$ cat config.mk
export PLATFORM = asap7
export DESIGN_NAME = mmio_uart_tx
export DESIGN_NICKNAME = d
export VERILOG_FILES = /design/src/rtl/mmio_uart_pkg.sv /design/src/rtl/mmio_uart_fifo.sv /design/src/rtl/mmio_uart_tx.sv
export SDC_FILE = /design/constraint.sdc
export NUM_CORES = 1
export LEC_CHECK = 0
export BUFFER_PORTS_ARGS = -buffer_cell BUFx4_ASAP7_75t_R
export CAP_MARGIN = 20
export CORE_MARGIN = 1
export CORE_UTILIZATION = 48
export CORNER = TC
export DETAILED_ROUTE_END_ITERATION = 6
export PLACE_DENSITY = 0.82
export SYNTH_ARGS = -nofsm -noshare
export SYNTH_HDL_FRONTEND = slang
export SYNTH_HIERARCHICAL = 1
export SYNTH_MINIMUM_KEEP_SIZE = 0
export SYNTH_SLANG_ARGS = --single-unit
$ cat constraint.sdc
# times in ps, capacitances in fF
create_clock -name clk -period 810 [get_ports clk]
set_input_delay 40.5 -clock clk [delete_from_list [all_inputs] [get_ports clk]]
set_output_delay 40.5 -clock clk [all_outputs]
set_load 1 [all_outputs]
$ cat src/rtl/mmio_uart_pkg.sv
// mmio_uart_pkg
//   Shared definitions for the memory-mapped UART transmitter:
//   - register word offsets (selected by mem_addr[3:2])
//   - STATUS bit indices
//   - TX FSM state encodings
//   - small helpers for parity and the effective bit period
//   Optional feature macro: MMIO_UART_PARITY_EN (adds the PARITY state).
package mmio_uart_pkg;

    // Register offsets as word indices within the 16-byte window
    localparam logic [1:0] UART_OFF_DATA   = 2'd0;
    localparam logic [1:0] UART_OFF_STATUS = 2'd1;
    localparam logic [1:0] UART_OFF_DIV    = 2'd2;
    localparam logic [1:0] UART_OFF_LEVEL  = 2'd3;

    // STATUS bit indices
    localparam int unsigned ST_BUSY  = 0;
    localparam int unsigned ST_FULL  = 1;
    localparam int unsigned ST_EMPTY = 2;
    localparam int unsigned ST_OVR   = 3;

    typedef enum logic [2:0] {
        StIdle   = 3'd0,
        StStart  = 3'd1,
        StData   = 3'd2,
`ifdef MMIO_UART_PARITY_EN
        StParity = 3'd3,
`endif
        StStop   = 3'd4
    } tx_state_e;

    // Even parity bit: makes the total count of ones (data + parity) even
    function automatic logic even_parity(input logic [7:0] b);
        return ^b;
    endfunction

    // DIV=0 is treated as one clock per bit
    function automatic logic [15:0] eff_div(input logic [15:0] d);
        return (d == 16'd0) ? 16'd1 : d;
    endfunction

endpackage

$ cat src/rtl/mmio_uart_fifo.sv
// mmio_uart_fifo
//   Small synchronous FIFO for the UART TX path. Pointers carry an extra
//   wrap bit; full/empty/level are derived from the pointer pair only.
//   A push while full is ignored (the caller records the overrun), even if
//   a pop happens on the same edge.
// Ports:
//   clk, rst_n      clock, asynchronous active-low reset (pointers only)
//   push, wdata     write request and byte
//   pop             read request (ignored when empty)
//   rdata           head-of-queue data (combinational)
//   full, empty     occupancy flags
//   level           number of stored entries
module mmio_uart_fifo #(
    parameter int unsigned DEPTH = 4,
    parameter int unsigned WIDTH = 8
) (
    input  logic                       clk,
    input  logic                       rst_n,
    input  logic                       push,
    input  logic [WIDTH-1:0]           wdata,
    input  logic                       pop,
    output logic [WIDTH-1:0]           rdata,
    output logic                       full,
    output logic                       empty,
    output logic [$clog2(DEPTH):0]     level
);

    localparam int unsigned AW = $clog2(DEPTH);

    logic [WIDTH-1:0] r_mem [DEPTH];
    logic [AW:0]      r_wptr;
    logic [AW:0]      r_rptr;
    logic             w_push_ok;
    logic             w_pop_ok;

    assign empty     = (r_wptr == r_rptr);
    assign full      = (r_wptr[AW] != r_rptr[AW]) && (r_wptr[AW-1:0] == r_rptr[AW-1:0]);
    assign level     = r_wptr - r_rptr;
    assign rdata     = r_mem[r_rptr[AW-1:0]];
    assign w_push_ok = push && !full;
    assign w_pop_ok  = pop && !empty;

    always_ff @(posedge clk) begin
        if (w_push_ok) begin
            r_mem[r_wptr[AW-1:0]] <= wdata;
        end
    end

    always_ff @(posedge clk or negedge rst_n) begin
        if (!rst_n) begin
            r_wptr <= '0;
            r_rptr <= '0;
        end else begin
            if (w_push_ok) begin
                r_wptr <= r_wptr + 1'b1;
            end
            if (w_pop_ok) begin
                r_rptr <= r_rptr + 1'b1;
            end
        end
    end

endmodule

$ cat src/rtl/mmio_uart_tx.sv
// mmio_uart_tx
//   Memory-mapped UART transmitter (8N1, or 8E1 when MMIO_UART_PARITY_EN is
//   defined). Software pushes bytes into a TX FIFO through DATA; a baud FSM
//   serialises them LSB first onto tx. Reads are combinational and never
//   change state, since instruction fetch drives the same address bus.
// Registers (offset mem_addr[3:2]):
//   0x0 DATA   W    lane 0 pushes mem_wdata[7:0]; full -> dropped, OVR set
//   0x4 STATUS R/W1C {OVR, EMPTY, FULL, BUSY}; lane 0 bit3=1 clears OVR
//   0x8 DIV    R/W  clocks per bit, lanes 0/1; 0 behaves as 1
//   0xC LEVEL  R    FIFO count
// Ports:
//   clk, rst_n      clock, asynchronous active-low reset
//   mem_addr        CPU bus address
//   mem_wdata       CPU store data
//   mem_wenable     byte-lane write strobes (one-cycle pulse per store)
//   mem_rdata       combinational read data, 0 outside the window
//   hit             address falls in the 16-byte window
//   tx              registered serial output, idle high
module mmio_uart_tx
    import mmio_uart_pkg::*;
#(
    parameter logic [31:0] BASE_ADDR   = 32'h0001_0000,
    parameter int unsigned FIFO_DEPTH  = 4,
    parameter logic [15:0] DEFAULT_DIV = 16'd16
) (
    input  logic        clk,
    input  logic        rst_n,
    input  logic [31:0] mem_addr,
    input  logic [31:0] mem_wdata,
    input  logic [3:0]  mem_wenable,
    output logic [31:0] mem_rdata,
    output logic        hit,
    output logic        tx
);

    localparam int unsigned LW = $clog2(FIFO_DEPTH) + 1;

    logic [1:0]    w_reg_sel;
    logic          w_data_wr;
    logic          w_ovr_clr;
    logic          w_div_wr;
    logic          w_pop;
    logic          w_full;
    logic          w_empty;
    logic [LW-1:0] w_level;
    logic [7:0]    w_fifo_rdata;
    logic [15:0]   w_div_eff;
    logic          w_bit_end;
    logic          w_busy;
    logic          w_unused;

    tx_state_e     r_state;
    logic          r_tx;
    logic [7:0]    r_shift;
    logic [15:0]   r_bit_cnt;
    logic [2:0]    r_idx;
    logic          r_ovr;
    logic [15:0]   r_div;
`ifdef MMIO_UART_PARITY_EN
    logic          r_parity;
`endif

    // ------------------------------------------------------------------
    // Address decode
    // ------------------------------------------------------------------
    assign hit       = (mem_addr[31:4] == BASE_ADDR[31:4]);
    assign w_reg_sel = mem_addr[3:2];
    assign w_data_wr = hit && (w_reg_sel == UART_OFF_DATA) && mem_wenable[0];
    assign w_ovr_clr = hit && (w_reg_sel == UART_OFF_STATUS) && mem_wenable[0] && mem_wdata[3];
    assign w_div_wr  = hit && (w_reg_sel == UART_OFF_DIV);

    assign w_unused  = ^{mem_addr[1:0], mem_wdata[31:16], mem_wenable[3:2]};

    // ------------------------------------------------------------------
    // TX FIFO
    // ------------------------------------------------------------------
    mmio_uart_fifo #(
        .DEPTH (FIFO_DEPTH),
        .WIDTH (8)
    ) u_fifo (
        .clk   (clk),
        .rst_n (rst_n),
        .push  (w_data_wr),
        .wdata (mem_wdata[7:0]),
        .pop   (w_pop),
        .rdata (w_fifo_rdata),
        .full  (w_full),
        .empty (w_empty),
        .level (w_level)
    );

    // ------------------------------------------------------------------
    // OVR: sticky, set by a store into a full FIFO; set beats clear
    // ------------------------------------------------------------------
    always_ff @(posedge clk or negedge rst_n) begin
        if (!rst_n) begin
            r_ovr <= 1'b0;
        end else if (w_data_wr && w_full) begin
            r_ovr <= 1'b1;
        end else if (w_ovr_clr) begin
            r_ovr <= 1'b0;
        end
    end

    // ------------------------------------------------------------------
    // DIV register, bytewise on lanes 0 and 1
    // ------------------------------------------------------------------
    always_ff @(posedge clk or negedge rst_n) begin
        if (!rst_n) begin
            r_div <= DEFAULT_DIV;
        end else if (w_div_wr) begin
            if (mem_wenable[0]) begin
                r_div[7:0] <= mem_wdata[7:0];
            end
            if (mem_wenable[1]) begin
                r_div[15:8] <= mem_wdata[15:8];
            end
        end
    end

    // ------------------------------------------------------------------
    // Read mux (combinational, side-effect free)
    // ------------------------------------------------------------------
    assign w_busy = (r_state != StIdle);

    always_comb begin
        mem_rdata = 32'd0;
        if (hit) begin
            case (w_reg_sel)
                UART_OFF_STATUS: begin
                    mem_rdata[ST_BUSY]  = w_busy;
                    mem_rdata[ST_FULL]  = w_full;
                    mem_rdata[ST_EMPTY] = w_empty;
                    mem_rdata[ST_OVR]   = r_ovr;
                end
                UART_OFF_DIV:   mem_rdata[15:0]   = r_div;
                UART_OFF_LEVEL: mem_rdata[LW-1:0] = w_level;
                default:        mem_rdata         = 32'd0;
            endcase
        end
    end

    // ------------------------------------------------------------------
    // TX FSM
    // ------------------------------------------------------------------
    // The bit counter is loaded with the current DIV at every bit boundary,
    // so a DIV write only affects bits that start after it.
    assign w_div_eff = eff_div(r_div);
    assign w_bit_end = (r_bit_cnt == 16'd1);
    assign w_pop     = (r_state == StIdle) && !w_empty;

    always_ff @(posedge clk or negedge rst_n) begin
        if (!rst_n) begin
            r_state   <= StIdle;
            r_tx      <= 1'b1;
            r_shift   <= 8'd0;
            r_bit_cnt <= 16'd1;
            r_idx     <= 3'd0;
`ifdef MMIO_UART_PARITY_EN
            r_parity  <= 1'b0;
`endif
        end else begin
            case (r_state)
                StIdle: begin
                    r_tx <= 1'b1;
                    if (!w_empty) begin
                        r_shift   <= w_fifo_rdata;
                        r_bit_cnt <= w_div_eff;
                        r_state   <= StStart;
                        r_tx      <= 1'b0;
`ifdef MMIO_UART_PARITY_EN
                        r_parity  <= even_parity(w_fifo_rdata);
`endif
                    end
                end
                StStart: begin
                    if (w_bit_end) begin
                        r_state <= StData;
                        r_tx    <= r_shift[0];
                        r_shift <= {1'b0, r_shift[7:1]};
                        r_idx   <= 3'd0;
                    end
                end
                StData: begin
                    if (w_bit_end) begin
                        if (r_idx == 3'd7) begin
`ifdef MMIO_UART_PARITY_EN
                            r_state <= StParity;
                            r_tx    <= r_parity;
`else
                            r_state <= StStop;
                            r_tx    <= 1'b1;
`endif
                        end else begin
                            r_idx   <= r_idx + 3'd1;
                            r_tx    <= r_shift[0];
                            r_shift <= {1'b0, r_shift[7:1]};
                        end
                    end
                end
`ifdef MMIO_UART_PARITY_EN
                StParity: begin
                    if (w_bit_end) begin
                        r_state <= StStop;
                        r_tx    <= 1'b1;
                    end
                end
`endif
                StStop: begin
                    if (w_bit_end) begin
                        r_state <= StIdle;
                        r_tx    <= 1'b1;
                    end
                end
                default: begin
                    r_state <= StIdle;
                    r_tx    <= 1'b1;
                end
            endcase

            if (r_state != StIdle) begin
                r_bit_cnt <= w_bit_end ? w_div_eff : (r_bit_cnt - 16'd1);
            end
        end
    end

    assign tx = r_tx;

endmodule

==> impl_summary.log <==
[metrics] result of the run: finished clean
[metrics] proportion of synthesized chip area in sequential cells: 40.5%
[metrics] first-pass iteration count of the detailed router: 4
[metrics] routed length on M2: 499 µm
[metrics] setup tns final: 0 ps
[metrics] global-route wire length before repair: 2390 µm
[metrics] pin count of the biggest net entering global routing: 55
[metrics] leading cell type in the layout, fill and taps excluded: BUFx4_ASAP7_75t_R
[metrics] Port-buffer cells: 67
[metrics] mean instance size in the synthesized netlist: 0.134 µm²
[metrics] number of CTS-inserted buffers: 9
[metrics] Yosys reg bits: 86
[metrics] number of vias after detailed routing: 5500
[metrics] number of levels the H-tree was split into: 3
[metrics] number of global-route vias before repair: 5030
[metrics] Worst Max-Slew Pin Slew: 199 ps
[metrics] combined area of the multi-input logic cells: about 37 µm²
[metrics] Critical Path Start Type: flop
[metrics] YS warnings: 33
[metrics] clock root buffer: BUFx4_ASAP7_75t_R
[metrics] Crit. Startpoint: u_fifo/r_rptr[0]$_DFFE_PN0P_
[metrics] antenna diode count: 0
[metrics] Hold Path Class: in -> reg
[metrics] CTS max path bufs: 2
[metrics] clock tree from TritonCTS: done
[metrics] min Tclk post-route: 594 ps
[metrics] number of maximum-capacitance constraint violations: 0
[metrics] Clock Pin Slew Worst Setup and Hold Paths: 31 ps
[metrics] setup repair after global routing missed its margin: false
[metrics] Initial Utilization: 49.2%
[metrics] Detail Route Antenna Nets: 0
[metrics] cell count after synthesis: between 500 and 600
[metrics] peak supply drop: between 0.9 and 1 mV
[metrics] Avg Vias per Cell: approximately 7.2
[metrics] Sw Pwr: 60.9 µW
[metrics] Setup Viol. Count Final: 0
[metrics] share of the cycle needed by the critical path after routing: 73.3%
[metrics] clock power share: 43.2%
[metrics] FF+latch area: around 30 µm²
[metrics] Final Net Count: approximately 740
[metrics] Global Route Usage Sum: 8.82%
[metrics] sequential share of power: 50.2%
[metrics] Die Ht: 14.4 µm
[metrics] max frequency: 1680 MHz
[metrics] switching share of total power: 28.3%
[metrics] post-synth top area cell: DFFASRHQNx1_ASAP7_75t_R
[metrics] Leakage: 79.4 nW
[metrics] die area: 207 µm²
[metrics] Worst Reg2Reg Path Length in Cells: 8
[metrics] data arrival time of the critical path: 553 ps
[metrics] number of sinks driven by the clock tree: 86
[metrics] fraction of final layout cells with drive strength greater than 1: approximately 28%
[metrics] share of total power in combinational logic: 6.6%
[metrics] category of the critical setup timing path: reg -> out
[metrics] critical register-to-register path startpoint: u_fifo/r_rptr[0]$_DFFE_PN0P_
[metrics] capturing point of the worst reg2reg path: r_shift[7]$_DFFE_PN0P_
[metrics] endpoint required time on the critical path: about 770 ps
[metrics] hold violation total from the final report: 0
[metrics] final weighted congestion of routability-driven global placement: 0.554
[metrics] detailed-route wire length: around 1500 µm
[metrics] HPWL after DPL: roughly 1100 µm
[metrics] max-slew violation count: 0
[metrics] share of flip-flops with an asynchronous set or reset: 62.8%
[metrics] power consumption: 215 µW
[metrics] Power Internal: 154 µW
[metrics] total gr overflow: 0
[metrics] floorplan row count: between 40 and 50
[metrics] endpoint type of the worst setup path: output pin
[metrics] die width: roughly 14 µm
[metrics] average wire length per cell after detail routing: 1.98 µm
[metrics] Syn Std Cell Area: 73.6 µm²
[metrics] leading register cell type out of synthesis: DFFASRHQNx1_ASAP7_75t_R
[metrics] commonest cells after routing, fill and taps aside: BUFx4_ASAP7_75t_R (76), INVx1_ASAP7_75t_R (69), NAND2x1_ASAP7_75t_R (62)
[metrics] sum of M3 wire segment lengths after detailed routing: around 800 µm
[metrics] number of DRC violations after detailed routing: 0
[metrics] number of unique standard cell types used by synthesis: 43
[metrics] ratio of total power to cell area: 2500 nW/µm²
[metrics] Setup Skew: 5.64 ps
[metrics] M4 routed WL: 131 µm
[metrics] endpoint of the most critical setup path: mem_rdata[1]
[metrics] fillers: 752
[metrics] maximum fanout count along the critical path: 21
[metrics] share of Yosys cell area claimed by the top area cell type: roughly 28%
[metrics] area growth from synthesis to layout: 16.9%
[metrics] largest cells by area after synthesis: DFFASRHQNx1_ASAP7_75t_R (28%), DFFHQNx1_ASAP7_75t_R (13%), NAND2x1_ASAP7_75t_R (7.4%)
[metrics] core area: 150 µm²
[metrics] worst max-slew margin expressed relative to the limit: 37.9%
[metrics] final-layout worst hold slack: 3.35 ps
[metrics] clock insertion delay at the later pin of the skew report: 68 ps
[metrics] setup slack, reg-to-reg: roughly 360 ps
[metrics] top-level I/O count: about 100
[metrics] count of routing violations after the opening detailed-route iteration: about 130
## flip-flops by register name, indices dropped and copies added (netlist names)
name,count
u_fifo/r_mem,32
r_bit_cnt,16
r_div,16
r_shift,8
r_idx,3
r_state,3
u_fifo/r_rptr,3
u_fifo/r_wptr,3
r_ovr,1
tx,1
## how the worst min path moves through the flow
| stage | start | endpoint | slack (ps) | depth (start not counted) |
|---|---|---|---|---|
| after floorplan | rst_n | r_bit_cnt[0]$_DFFE_PN1P_ | 14 | 0 |
| after global placement | u_fifo/r_mem[3][3]$_DFFE_PP_ | u_fifo/r_mem[3][3]$_DFFE_PP_ | 53 | 1 |
| after detailed placement | u_fifo/r_mem[3][2]$_DFFE_PP_ | u_fifo/r_mem[3][2]$_DFFE_PP_ | 53 | 1 |
| after CTS | mem_wdata[8] | r_div[8]$_DFFE_PN0P_ | 0.4 | 2 |
| after global routing | mem_wdata[1] | r_div[1]$_DFFE_PN0P_ | 0.08 | 2 |
| final | mem_wdata[7] | r_div[7]$_DFFE_PN0P_ | 3 | 2 |
## critical path, cell delays in order (launching register included)
cell,delay [ps]
DFFASRHQNx1_ASAP7_75t_R,138
INVx1_ASAP7_75t_R,121
NAND2x1_ASAP7_75t_R,47
FAx1_ASAP7_75t_R,52
INVx1_ASAP7_75t_R,13
AND2x2_ASAP7_75t_R,21
AO21x1_ASAP7_75t_R,20
AO22x1_ASAP7_75t_R,25
AND2x2_ASAP7_75t_R,19
BUFx4_ASAP7_75t_R,27
## kinds of logic after synthesis
logic type               share of synthesized area, %
AO/OA/AOI/OAI                                    22.3
buffers and inverters                            9.67
adder cells (fa/ha/maj)                         0.277
AND/OR/NAND/NOR                                  24.6
flip-flops                                       40.5
other                                           0.178
XOR/XNOR                                         2.42
## power by group through the flow
stage	logic, mW	clock network [mW]	registers (mW)
floorplan	0.00520	0	0.112
global placement	0.0128	0	0.112
detailed placement	0.0129	0	0.112
CTS	0.0136	0.0935	0.108
global route	0.0150	0.0973	0.108
finish	0.0142	0.0929	0.108
## cell type report
| type | count | area share [%] |
|---|---|---|
| multi-input cells | 347 | 42.5 |
| flip-flops and latches | 86 | 34.6 |
| repair buffers | 80 | 9.05 |
| inverters | 70 | 3.58 |
| tie cells | 70 | 3.56 |
| well taps | 90 | 3.05 |
| clock inverters | 6 | 2.07 |
| clock buffers | 10 | 1.58 |
## through the flow
step	worst slack, ps	utilization [%]	instance area, µm²	std cells
6_report	216	57.5	86.0	759
4_1_cts	215	57.3	85.6	754
5_1_grt	193	57.5	86.0	759
2_1_floorplan	449	-	76.5	618
3_3_place_gp	297	54.8	81.9	730
3_5_place_dp	293	54.8	81.9	730
## cell usage after synthesis, drive strengths merged, types with 12 or more instances
cell,count
AND2,17
OR3,16
NAND2,63
AND3,34
NOR2,13
AND4,23
AO32,18
DFFASRHQN,54
INV,70
AO21,25
OA211,12
DFFHQN,32
OAI22,17
BUF,45
OA21,30
## repair_timing
item | 4_1_cts | 5_1_grt
resized for setup | 0 | 0
setup buffers | 0 | 0
hold endpoints to repair | 58 | 7
hold buffers | 8 | 5
## routing by layer
metal / share of wire [%] / vias to the layer above / track usage [%]
M1: - / 2075 / -
M2: 33 / 2951 / 18.4
M3: 53 / 381 / 19.0
M4: 8.7 / 93 / 1.91
M5: 4.9 / 0 / 3.45
M6: 0 / 0 / 0
M7: 0 / - / 0
Power figures use the tool's default switching activity.
